===== config.mk =====
export PLATFORM = asap7
export DESIGN_NAME = spm_seq_ctrl_flat
export DESIGN_NICKNAME = d
export VERILOG_FILES = /design/src/rtl/spm_pkg.sv /design/src/rtl/spm_seq_ctrl_if.sv /design/src/rtl/spm_deser.sv /design/src/rtl/spm_seq_ctrl.sv /design/src/flat_wrapper.sv
export SDC_FILE = /design/constraint.sdc
export NUM_CORES = 1
export LEC_CHECK = 0
export ABC_AREA = 1
export ABC_CLOCK_PERIOD_IN_PS = 290
export BUFFER_PORTS_ARGS = -buffer_cell BUFx2_ASAP7_75t_R
export CAP_MARGIN = 20
export CORE_ASPECT_RATIO = 1.4
export CORE_UTILIZATION = 55
export CORNER = TC
export CTS_CLUSTER_SIZE = 14
export DETAILED_ROUTE_END_ITERATION = 10
export PLACE_DENSITY = 0.93
export RECOVER_POWER = 25
export SLEW_MARGIN = 10
export SYNTH_ARGS = -nofsm -noshare
export SYNTH_HDL_FRONTEND = slang
export SYNTH_SLANG_ARGS = --single-unit
export TNS_END_PERCENT = 100

===== constraint.sdc =====
# times in ps, capacitances in fF
create_clock -name clk -period 290 [get_ports clk]
set_input_delay 43.5 -clock clk [delete_from_list [all_inputs] [get_ports clk]]
set_output_delay 43.5 -clock clk [all_outputs]
set_load 1 [all_outputs]

===== src/rtl/spm_pkg.sv =====
// Shared types and helpers for the serial-parallel multiplier sequencer.
// Holds the FSM state encoding and the bit-counter width function.
package spm_pkg;

  typedef enum logic [1:0] {
    IDLE  = 2'd0,
    CLEAR = 2'd1,
    SHIFT = 2'd2,
    DONE  = 2'd3
  } spm_state_t;

  // Counter must reach 2N+LAT without wrapping.
  function automatic int spm_cnt_w(input int n, input int lat);
    return $clog2(2 * n + lat + 1);
  endfunction

endpackage


===== src/rtl/spm_seq_ctrl_if.sv =====
// Request/response bundle between the datapath and the multiply sequencer.
// master: start, mcand, mplier out; busy, done, product in. slave: mirrored.
interface spm_seq_ctrl_if #(
  parameter int N = 32
);

  logic           start;
  logic [N-1:0]   mcand;
  logic [N-1:0]   mplier;
  logic           busy;
  logic           done;
  logic [2*N-1:0] product;

  modport master (
    output start, mcand, mplier,
    input  busy, done, product
  );

  modport slave (
    input  start, mcand, mplier,
    output busy, done, product
  );

endinterface


===== src/rtl/spm_deser.sv =====
// W-bit shift-in register: new bit enters at the MSB, contents move right.
// Ports: clk_i, rst_i (sync, high), clr_i, en_i, din_i in; q_o out.
module spm_deser #(
  parameter int W = 64
) (
  input  logic         clk_i,
  input  logic         rst_i,
  input  logic         clr_i,
  input  logic         en_i,
  input  logic         din_i,
  output logic [W-1:0] q_o
);

  logic [W-1:0] data_q;

  always_ff @(posedge clk_i) begin
    if (rst_i || clr_i) begin
      data_q <= '0;
    end else if (en_i) begin
      data_q <= {din_i, data_q[W-1:1]};
    end
  end

  assign q_o = data_q;

endmodule


===== src/rtl/spm_seq_ctrl.sv =====
// Sequencer wrapping a serial-parallel multiplier core as a start/done unit.
// Ports: clk, rst (sync, high), bus (slave: start/mcand/mplier/busy/done/
// product), spm_rst/spm_x/spm_y to the core, spm_prod from the core.
// Build option SPM_SEQ_CTRL_OVF_EN adds output ovf (result exceeds N bits).
module spm_seq_ctrl
  import spm_pkg::*;
#(
  parameter int N       = 32,
  parameter int SPM_LAT = 1
) (
  input  logic         clk,
  input  logic         rst,
  spm_seq_ctrl_if.slave bus,
  output logic         spm_rst,
  output logic [N-1:0] spm_x,
  output logic         spm_y,
  input  logic         spm_prod
`ifdef SPM_SEQ_CTRL_OVF_EN
  ,
  output logic         ovf
`endif
);

  localparam int W  = 2 * N;
  localparam int CW = spm_cnt_w(N, SPM_LAT);
  localparam int IW = $clog2(N);
  localparam logic [CW-1:0] LAST = CW'(W + SPM_LAT - 1);
  localparam logic [CW-1:0] LAT  = CW'(SPM_LAT);

  spm_state_t    state_q;
  logic [CW-1:0] cnt_q;
  logic [N-1:0]  x_q;
  logic [N-1:0]  mreg_q;
  logic          y_q;
  logic          busy_q;
  logic          done_q;
  logic [W-1:0]  prod;

  logic          accept;
  logic          sh_en;
  logic [CW-1:0] cnt_nx;
  logic          y_nx;

  assign accept = (state_q == IDLE) && bus.start;
  assign sh_en  = (state_q == SHIFT) && (cnt_q >= LAT);
  assign cnt_nx = (state_q == SHIFT) ? cnt_q + CW'(1) : '0;

  // spm_y is registered, so it is prepared for the count of the next
  // cycle: multiplier bits, then sign extension, then zero flush.
  always_comb begin
    y_nx = 1'b0;
    if (cnt_nx < CW'(N)) begin
      y_nx = mreg_q[cnt_nx[IW-1:0]];
    end else if (cnt_nx < CW'(W)) begin
      y_nx = mreg_q[N-1];
    end
  end

  always_ff @(posedge clk) begin
    if (rst) begin
      state_q <= IDLE;
      cnt_q   <= '0;
      x_q     <= '0;
      mreg_q  <= '0;
      y_q     <= 1'b0;
      busy_q  <= 1'b0;
      done_q  <= 1'b0;
    end else begin
      unique case (state_q)
        IDLE: begin
          done_q <= 1'b0;
          if (bus.start) begin
            x_q     <= bus.mcand;
            mreg_q  <= bus.mplier;
            busy_q  <= 1'b1;
            state_q <= CLEAR;
          end
        end
        CLEAR: begin
          cnt_q   <= '0;
          y_q     <= y_nx;
          state_q <= SHIFT;
        end
        SHIFT: begin
          cnt_q <= cnt_nx;
          if (cnt_q == LAST) begin
            y_q     <= 1'b0;
            busy_q  <= 1'b0;
            done_q  <= 1'b1;
            state_q <= DONE;
          end else begin
            y_q <= y_nx;
          end
        end
        DONE: begin
          done_q  <= 1'b0;
          state_q <= IDLE;
        end
        default: state_q <= IDLE;
      endcase
    end
  end

  spm_deser #(
    .W(W)
  ) u_deser (
    .clk_i (clk),
    .rst_i (rst),
    .clr_i (accept),
    .en_i  (sh_en),
    .din_i (spm_prod),
    .q_o   (prod)
  );

`ifdef SPM_SEQ_CTRL_OVF_EN
  logic       ovf_q;
  logic [N:0] top_nx;

  // Top N+1 bits of the product as they will be after the final shift,
  // so ovf is valid together with done.
  assign top_nx = {spm_prod, prod[W-1:N]};

  always_ff @(posedge clk) begin
    if (rst || accept) begin
      ovf_q <= 1'b0;
    end else if (state_q == SHIFT && cnt_q == LAST) begin
      ovf_q <= !((top_nx == '0) || (top_nx == '1));
    end
  end

  assign ovf = ovf_q;
`endif

  assign spm_rst     = rst || (state_q == CLEAR);
  assign spm_x       = x_q;
  assign spm_y       = y_q;
  assign bus.busy    = busy_q;
  assign bus.done    = done_q;
  assign bus.product = prod;

endmodule


===== src/flat_wrapper.sv =====
// flat-port wrapper written by rule: the top's interface ports become plain ports
module spm_seq_ctrl_flat import spm_pkg::*;
#(
  parameter int N       = 32,
  parameter int SPM_LAT = 1
)
  (clk, rst, spm_rst, spm_x, spm_y, spm_prod, bus_start, bus_mcand, bus_mplier, bus_busy, bus_done, bus_product);
  spm_seq_ctrl_if #(.N(N)) bus_i ();
  input  logic clk;
  input  logic rst;
  output logic spm_rst;
  output logic [N-1:0] spm_x;
  output logic spm_y;
  input  logic spm_prod;
  input wire logic [$bits(bus_i.start)-1:0] bus_start;
  input wire logic [$bits(bus_i.mcand)-1:0] bus_mcand;
  input wire logic [$bits(bus_i.mplier)-1:0] bus_mplier;
  output wire logic [$bits(bus_i.busy)-1:0] bus_busy;
  output wire logic [$bits(bus_i.done)-1:0] bus_done;
  output wire logic [$bits(bus_i.product)-1:0] bus_product;
  assign bus_i.start = bus_start;
  assign bus_i.mcand = bus_mcand;
  assign bus_i.mplier = bus_mplier;
  assign bus_busy = bus_i.busy;
  assign bus_done = bus_i.done;
  assign bus_product = bus_i.product;
  spm_seq_ctrl #(.N(N), .SPM_LAT(SPM_LAT)) u_core (.clk(clk), .rst(rst), .bus(bus_i), .spm_rst(spm_rst), .spm_x(spm_x), .spm_y(spm_y), .spm_prod(spm_prod));
endmodule

==> results of run 1 <==
## sequential cells by signal, summed over array words and instances (netlist names)
name / count
u_core.u_deser.q_o: 64
u_core.spm_x: 32
u_core.spm_y: 1
u_core.cnt_q: 7
u_core.state_q: 2
u_core.mreg_q: 32
u_core.bus.busy: 1
u_core.bus.done: 1
## stage by stage
step,util [%],total power [mW],setup WS (ps),TNS [ps]
floorplan,-,0.779,11.5,0
global placement,64.9,0.822,3.78,0
detailed placement,64.9,0.824,-1.37,-1.37
CTS,74.1,1.52,0.330,0
global route,74.8,1.56,-4.55,-4.55
finish,74.8,1.53,-22.7,-488
## area by class of cell
class / instances / area, sq um / share of cell area (%)
sequential: 140 / 40.8 / 34.4
clock inverter: 3 / 0.248 / 0.209
inverter: 138 / 6.15 / 5.18
multi-input combinational: 376 / 38.8 / 32.6
clock buffer: 29 / 6.27 / 5.28
tap: 110 / 3.21 / 2.70
timing repair buffer: 304 / 23.4 / 19.7
## Yosys cell counts, drive strengths merged
library cell	instances	area share, %
AND4	1	0.11
BUF	46	4.1
INV	138	6.9
AO21	24	2.4
XOR2	3	0.57
OA21	106	12
DFFHQN	140	46
NOR3	1	0.18
OAI21	13	1.7
NAND3	2	0.51
OR3	5	0.49
OA211	77	10
NOR2	13	1.5
AND3	3	0.29
AOI21	17	2.2
NAND2	99	9.9
AND2	11	1.1
## routing by layer
metal  part of all wire (%)  routed length [microns]
M6                        0                        0
M5                      4.3                       89
M2                       33                      681
M7                        0                        0
M4                       10                      205
M3                       53                     1080
## worst register-to-register path, delay by kind of cell, from the launching register on
| family | cells | stage delay (ps) |
|---|---|---|
| AOI/OAI and AO/OA | 2 | 64 |
| buffers and inverters | 2 | 55 |
| DFF | 1 | 56 |
| and+or+nand+nor | 3 | 122 |
## worst max-delay path by stage
stage / from / endpoint / cells past startpoint
after global routing: u_core.cnt_q[0] / u_core.spm_y / 10
after CTS: u_core.cnt_q[0] / u_core.spm_y / 11
final: u_core.cnt_q[1] / u_core.u_deser.q_o[27] / 7
after detailed placement: u_core.cnt_q[0] / u_core.spm_y / 11
after global placement: u_core.cnt_q[0] / u_core.spm_y / 11
after floorplan: u_core.cnt_q[0] / u_core.spm_y / 10
## timing repair
| action | in CTS | in global routing |
|---|---|---|
| hold buffers | 111 | 6 |
| gates resized for setup | 0 | 7 |
| endpoints found under the setup margin | 0 | 7 |
| setup buffers | 0 | 4 |
| endpoints found under the hold margin | 66 | 6 |
## kinds of logic after synthesis
logic type	Yosys count	share of synthesized area, %
compound gates	237	28.5
xor+xnor	3	0.573
buf+inv	184	11.0
flops	140	45.8
simple gates	135	14.1
## power groups by stage
stage / clock (mW) / sequential, mW / combinational (mW)
floorplan: 0 / 0.642 / 0.137
global placement: 0 / 0.643 / 0.179
detailed placement: 0 / 0.643 / 0.180
CTS: 0.687 / 0.626 / 0.207
global route: 0.704 / 0.627 / 0.225
finish: 0.684 / 0.627 / 0.217
==> key figures, run 1 <==
Route
  – WL/cell: 1.87 microns
  – Final WL: 2060 microns
  – Post-route ant nets: 0
  – TritonRoute pass-1 iters: 4
  – # DRC: 0
  – Detailed Route Iter0 Violations: 133
  – Vias: 7,008
  – Drt via density: 6.37

Hold path
  – WHS Endpoint: u_core.mreg_q[6]
  – Hold_sp: bus_mplier[6]
  – Worst hold-check path type: primary input to register
  – Hold depth: 3

Power
  – Clock power frac: 44.7%
  – Maximum vdd drop: 9.05 mV
  – Switching portion of total power: 22.7%
  – Internal power: 1.18 mW
  – Pwr Density: 12,900 nW/um^2
  – Sw power: 0.347 mW
  – Seq pwr share: 41.0%
  – LEAKAGE: 120 nW
  – Combinational share of power: 14.2%

STA
  – Hold Violations, Final: 0
  – Max Slew Vio Count: 0
  – Fmax: 3200 MHz
  – Clock skew: 6.31 ps
  – Tmin final: 313 ps
  – Final setup fails: 34
  – Max-slew headroom: 46.0%
  – Worst Max-Slew Pin Slew: 173 ps
  – Setup WS post-layout: -22.7 ps
  – Fin Hold WS: 8.99 ps
  – RSZ-0062 raised after global routing: yes
  – Final Cycle Share: 108%

Layout
  – Design Area, Final: 119 sq um
  – Filler cells: 644
  – Diode count: 0
  – NumNets Final: 1,045
  – Most frequent cells in the layout: BUFx2, DFFHQNx1, INVx1, OA21x2, NAND2x1
  – Area growth from synthesis to final layout: 33.5%
  – Share of layout cells above drive strength 1: 55.4%
  – Post-route insts no fill: 1,100
  – Commonest non-fill, non-tap cell in the layout: BUFx2

Logic synthesis
  – Distinct cell type count after synthesis: 25
  – Syn Inst Count: 699
  – Avg Cell Area, Syn: 0.127 sq um
  – Synthesis-stage register bit count: 140
  – Syn_nets: 767
  – Cell area after synthesis: 89.0 sq um
  – Yosys warns: 1
  – Sequential-to-total area share from yosys stat: 45.8%

Global route
  – First-pass GRT wire length: 3160 microns
  – Grt M3 use: 24.8%
  – GRT busiest layer: M3
  – M2 Use GR: 21.5%
  – Total GRT Usage: 11.2%
  – Global routing usage on M4: 4.56%
  – Largest net degree at the start of global routing: 83
  – Vias in the first global route: 6,754
  – Total grt overflow: 0

Worst setup path
  – CP max FO: 82
  – Reg-to-reg slack, setup: -23 ps
  – Setup crit start kind: register
  – Worst reg2reg path startpoint: u_core.cnt_q[1]
  – Crit Path Class: register to register
  – Crit. End Element: register
  – Worst path top cell family by delay: simple AND/OR/NAND/NOR gates
  – Buf/Inv on CP: 2
  – Slowest CP cell: DFFHQNx1
  – Crit path DAT: 380 ps
  – CP Data Required Time: 357 ps
  – Cells on worst reg2reg path: 7
  – CP max stage delay: 56 ps
  – Crit path top cell by count: NAND2x1
  – Reg-to-Reg End: u_core.u_deser.q_o[27]
  – CP cell instances: BUFx3 -> AND2x2 -> NAND2x1 -> OA21x2 -> BUFx24 -> NAND2x1 -> OA211x2

Run status
  – Status: finished with violations
  – Failing checks: negative setup slack

Floorplanning
  – Die extent in y: 17.1 microns
  – IO Count: 168
  – Core Footprint: 159 sq um
  – Initial Util: 56.1%
  – Die area: 217 sq um
  – Number of core rows: 55
  – Die Wd: 12.8 microns

Clocking
  – Sink Count: 140
  – H-tree Lvls: 4
  – Clock Latency Late Sink: 84 ps
  – CTS Buffer Depth: 2
  – Root Driver: BUFx4
  – CTS tree: done
  – Worst-path clk slew: 15 ps
  – CTS buffer count: 17

Placement
  – PortBufs: 167
  – Inst Count DP: 946
  – HPWL after DPL: 1220 microns
  – Dpl cell area: 103 sq um
  – Placer Congestion: 0.555

Job
  – Max_cap viols: 0
(Power assumes the default switching activity.)
==> run 2: changes to the inputs <==
CELL_PAD_IN_SITES_DETAIL_PLACEMENT = 1   (was default)
CELL_PAD_IN_SITES_GLOBAL_PLACEMENT = 1   (was default)
CORE_UTILIZATION = 42   (was 55)
PLACE_DENSITY = 0.92   (was 0.93)
SETUP_SLACK_MARGIN = 40.0   (was default)
==> key figures, run 2 (synthesis results as in run 1) <==
Global route
  – Total GRT Usage: 11.4%
  – Vias in the first global route: 7,452
  – Total grt overflow: 0
  – Largest net degree at the start of global routing: 65
  – First-pass GRT wire length: 4020 microns

Worst setup path
  – CP max FO: 64
  – Buf/Inv on CP: 1
  – Worst path top cell family by delay: simple AND/OR/NAND/NOR gates
  – Setup crit start kind: register
  – Slowest CP cell: DFFHQNx2
  – Crit. End Element: register
  – Crit. Startpoint: u_core.state_q[1]
  – CP max stage delay: 69 ps
  – Crit path DAT: 363 ps
  – Worst reg2reg path startpoint: u_core.state_q[1]
  – CP Data Required Time: 365 ps
  – Crit Path Class: register to register
  – CP cell instances: AND3x1 -> NOR2x1 -> BUFx6f -> OA211x2

Route
  – Detailed Route Iter0 Violations: 119
  – Drt via density: 6.40
  – Vias: 7,376
  – M2 wire length: 884 microns
  – TritonRoute pass-1 iters: 4
  – Post-route ant nets: 0
  – M4 wire len: 203 microns
  – Final WL: 2580 microns
  – # DRC: 0
  – WL/cell: 2.24 microns
  – M3 WL post-DR: 1400 microns

Floorplanning
  – Die Wd: 14.3 microns
  – Die extent in y: 19.2 microns
  – Initial Util: 42.7%
  – Core Footprint: 209 sq um
  – IO Count: 168
  – Die area: 275 sq um
  – Number of core rows: 63

Power
  – Pwr Density: 12,500 nW/um^2
  – LEAKAGE: 139 nW
  – Maximum vdd drop: 5.73 mV

Placement
  – HPWL after DPL: 1470 microns
  – Dpl cell area: 104 sq um
  – PortBufs: 167
  – Placer Congestion: 0.555

Layout
  – Diode count: 0
  – Filler cells: 1,549
  – Most frequent cells in the layout: BUFx2, DFFHQNx1, INVx1, OA21x2, NAND2x1
  – Final Util: 60.8%
  – Max reg flops: 64
  – Design Area, Final: 127 sq um
  – NumNets Final: 1,082
  – Share of layout cells above drive strength 1: 58.3%
  – Commonest non-fill, non-tap cell in the layout: BUFx2
  – Area growth from synthesis to final layout: 42.3%

Clocking
  – Sink Count: 140
  – Worst-path clk slew: 16 ps
  – H-tree Lvls: 4
  – CTS Buffer Depth: 2
  – CTS buffer count: 17
  – Clock Latency Late Sink: 84 ps
  – CTS tree: done
  – Root Driver: BUFx4

STA
  – Final setup fails: 0
  – Max-slew headroom: 71.2%
  – Worst Max-Slew Pin Slew: 92.1 ps
  – RSZ-0062 raised after global routing: yes
  – Tmin final: 287 ps
  – Fin Hold WS: 4.47 ps
  – Final Cycle Share: 99.1%
  – Clock skew: 5.53 ps
  – Fmax: 3480 MHz
  – Hold Violations, Final: 0
  – Max Slew Vio Count: 0

Job
  – Max_cap viols: 0

Hold path
  – Hold_sp: bus_mplier[11]
  – Worst hold-check path type: primary input to register

Run status
  – Status: completed
-- run 2: worst paths after layout --
kind,end,slack [ps],depth (start not counted)
setup / recovery,u_core.u_deser.q_o[32],3,4
hold / removal,u_core.mreg_q[11],4,3
setup reg to reg,u_core.u_deser.q_o[32],3,4
hold reg to reg,u_core.spm_y,67,2
-- run 2: layout make-up --
class	count	area (sq um)	share of cell area, %
clock buffer	26	6.28	4.96
clock inverter	6	0.554	0.437
inverter	138	6.15	4.86
multi-input combinational	376	39.6	31.3
sequential	140	40.9	32.2
tap	126	3.67	2.90
timing repair buffer	341	29.6	23.3
-- run 2: metrics by stage --
| step | TNS (ps) | setup slack, ps | std cells | power (mW) |
|---|---|---|---|---|
| 5_1_grt | 0 | 1.15 | 1153 | 1.61 |
| 3_5_place_dp | -0.342 | -0.342 | 968 | 0.828 |
| 4_1_cts | 0 | 3.89 | 1140 | 1.57 |
| 3_3_place_gp | 0 | 3.63 | 968 | 0.825 |
| 6_report | 0 | 2.53 | 1153 | 1.58 |
| 2_1_floorplan | 0 | 13.5 | 699 | 0.781 |
-- run 2: worst register-to-register path: stages, from the launching register on --
cell	delay (ps)
DFFHQNx2	69
AND3x1	66
NOR2x1	27
BUFx6f	34
OA211x2	83
-- run 2: what timing repair did --
action,in CTS,in global routing
gates resized for setup,56,16
endpoints found under the hold margin,66,4
hold buffers,112,4
endpoints found under the setup margin,133,81
setup buffers,14,8
gates cloned,14,1
pin swaps,11,7
-- run 2: where the power goes --
group | switching, mW | internal [mW] | leakage [nW]
combinational | 0.107 | 0.123 | 97.2
clock | 0.248 | 0.472 | 10.3
sequential | 0.0145 | 0.612 | 31.3
total | 0.370 | 1.21 | 139
-- run 2: routing by layer --
metal | GRT usage, % | vias to the layer above | share of wire [%]
M1 | - | 2879 | -
M2 | 21.5 | 3987 | 34
M3 | 26.7 | 423 | 54
M4 | 3.65 | 87 | 7.9
M5 | 3.39 | 0 | 3.4
M6 | 0 | 0 | 0
M7 | 0 | - | 0
==> run 3: changes to the inputs <==
MAX_ROUTING_LAYER = M5   (was default)
==> key figures, run 3 (synthesis results as in run 1) <==
Run status
  – Status: completed

Floorplanning
  – IO Count: 168
  – Die area: 275 sq um
  – Number of core rows: 63
  – Die extent in y: 19.2 microns
  – Core Footprint: 209 sq um
  – Die Wd: 14.3 microns
  – Initial Util: 42.7%

STA
  – Clock skew: 5.66 ps
  – Fin Hold WS: 7.94 ps
  – Final TNS setup: 0 ps
  – Final Cycle Share: 97.8%
  – RSZ-0062 raised after global routing: yes
  – Hold Violations, Final: 0
  – Tmin final: 284 ps
  – Max-slew headroom: 70.1%
  – Max Slew Vio Count: 0
  – Worst Max-Slew Pin Slew: 95.6 ps
  – Fmax: 3530 MHz
  – Final setup fails: 0

Layout
  – Commonest non-fill, non-tap cell in the layout: BUFx2
  – Max reg flops: 64
  – Area growth from synthesis to final layout: 41.0%
  – Diode count: 0
  – Most frequent cells in the layout: BUFx2, DFFHQNx1, INVx1, OA21x2, OA211x2
  – Register Area: 40.9 sq um
  – Share of layout cells above drive strength 1: 59.3%
  – Multi-input logic area: 40.5 sq um
  – NumNets Final: 1,082
  – Filler cells: 1,564

Worst setup path
  – Crit. End Element: register
  – CP Data Required Time: 359 ps
  – Setup crit start kind: register
  – Crit path DAT: 352 ps
  – CP max FO: 7
  – Crit Path Class: register to register

Clocking
  – H-tree Lvls: 4
  – Clock Latency Late Sink: 85 ps
  – Sink Count: 140
  – CTS buffer count: 17
  – Root Driver: BUFx4
  – CTS tree: done
  – CTS Buffer Depth: 2
  – Worst-path clk slew: 17 ps

Global route
  – Vias in the first global route: 7,386
  – Total GRT Usage: 14.4%
  – Total grt overflow: 0
  – Largest net degree at the start of global routing: 65
  – First-pass GRT wire length: 3860 microns

Route
  – WL/cell: 2.21 microns
  – Detailed Route Iter0 Violations: 68
  – Vias: 7,228
  – Drt via density: 6.27
  – # DRC: 0
  – M2 wire length: 909 microns
  – Post-route ant nets: 0
  – M3 WL post-DR: 1380 microns
  – Final WL: 2540 microns
  – TritonRoute pass-1 iters: 3
  – M4 wire len: 182 microns

Placement
  – Placer Congestion: 0.594
  – PortBufs: 167
  – HPWL after DPL: 1450 microns

Hold path
  – Worst hold-check path type: primary input to register

Power
  – LEAKAGE: 135 nW
  – Pwr Density: 11,600 nW/um^2
  – Maximum vdd drop: 4.06 mV
  – Tot Pwr: 1.45 mW

Job
  – Max_cap viols: 0
[run 3: area by class of cell]
cell class / count / area share (%)
Sequential cell: 140 / 32.5
Clock inverter: 6 / 0.406
Inverter: 138 / 4.92
Timing Repair Buffer: 340 / 23.0
Multi-Input combinational cell: 377 / 32.2
Clock buffer: 25 / 3.96
Tap cell: 126 / 2.93
[run 3: repair_timing]
action | in CTS | in global routing
setup buffers | 16 | 6
endpoints found under the setup margin | 133 | 90
pin swaps | 12 | 7
endpoints found under the hold margin | 66 | 6
hold buffers | 111 | 6
resized for setup | 58 | 18
gates cloned | 11 | 3
[run 3: through the flow]
step / cells / area, sq um / setup WS, ps / util [%]
global route: 1152 / 126 / -0.322 / 60.2
detailed placement: 968 / 104 / -0.413 / 49.8
CTS: 1137 / 123 / 7.49 / 59.1
floorplan: 699 / 89.9 / 13.5 / -
global placement: 968 / 104 / 3.99 / 49.8
finish: 1152 / 126 / 6.46 / 60.2
[run 3: path summary, 6_finish.rpt]
kind,slack (ps),cells past startpoint,from,endpoint
worst max register to register,6,11,u_core.state_q[1],u_core.spm_y
worst min-delay path,8,3,bus_mplier[1],u_core.mreg_q[1]
worst max-delay path,6,11,u_core.state_q[1],u_core.spm_y
worst min register to register,66,2,u_core.spm_y,u_core.spm_y
[run 3: critical path: stages, from the launching register on]
cell      delay (ps)
DFFHQNx2          73
INVx3             16
NAND2x2           24
BUFx6f            30
NOR2x2            17
BUFx6f            22
OAI21x1           12
AOI21x1           15
NOR2x1            15
OAI21x1           14
OAI21x1           12
AOI21x1           12
[run 3: power breakdown]
group	switching, mW	internal (mW)	leakage [nW]
Combinational	0.109	0.124	96.1
Sequential	0.0145	0.613	31.3
Clock	0.232	0.361	7.97
[run 3: routing by layer]
layer	vias up	share of wire (%)	global-route usage (%)
M7	-	0	-
M6	0	0	-
M5	0	2.6	2.95
M4	73	7.2	3.72
M3	352	54	24.7
M2	3925	36	22.0
M1	2878	-	-
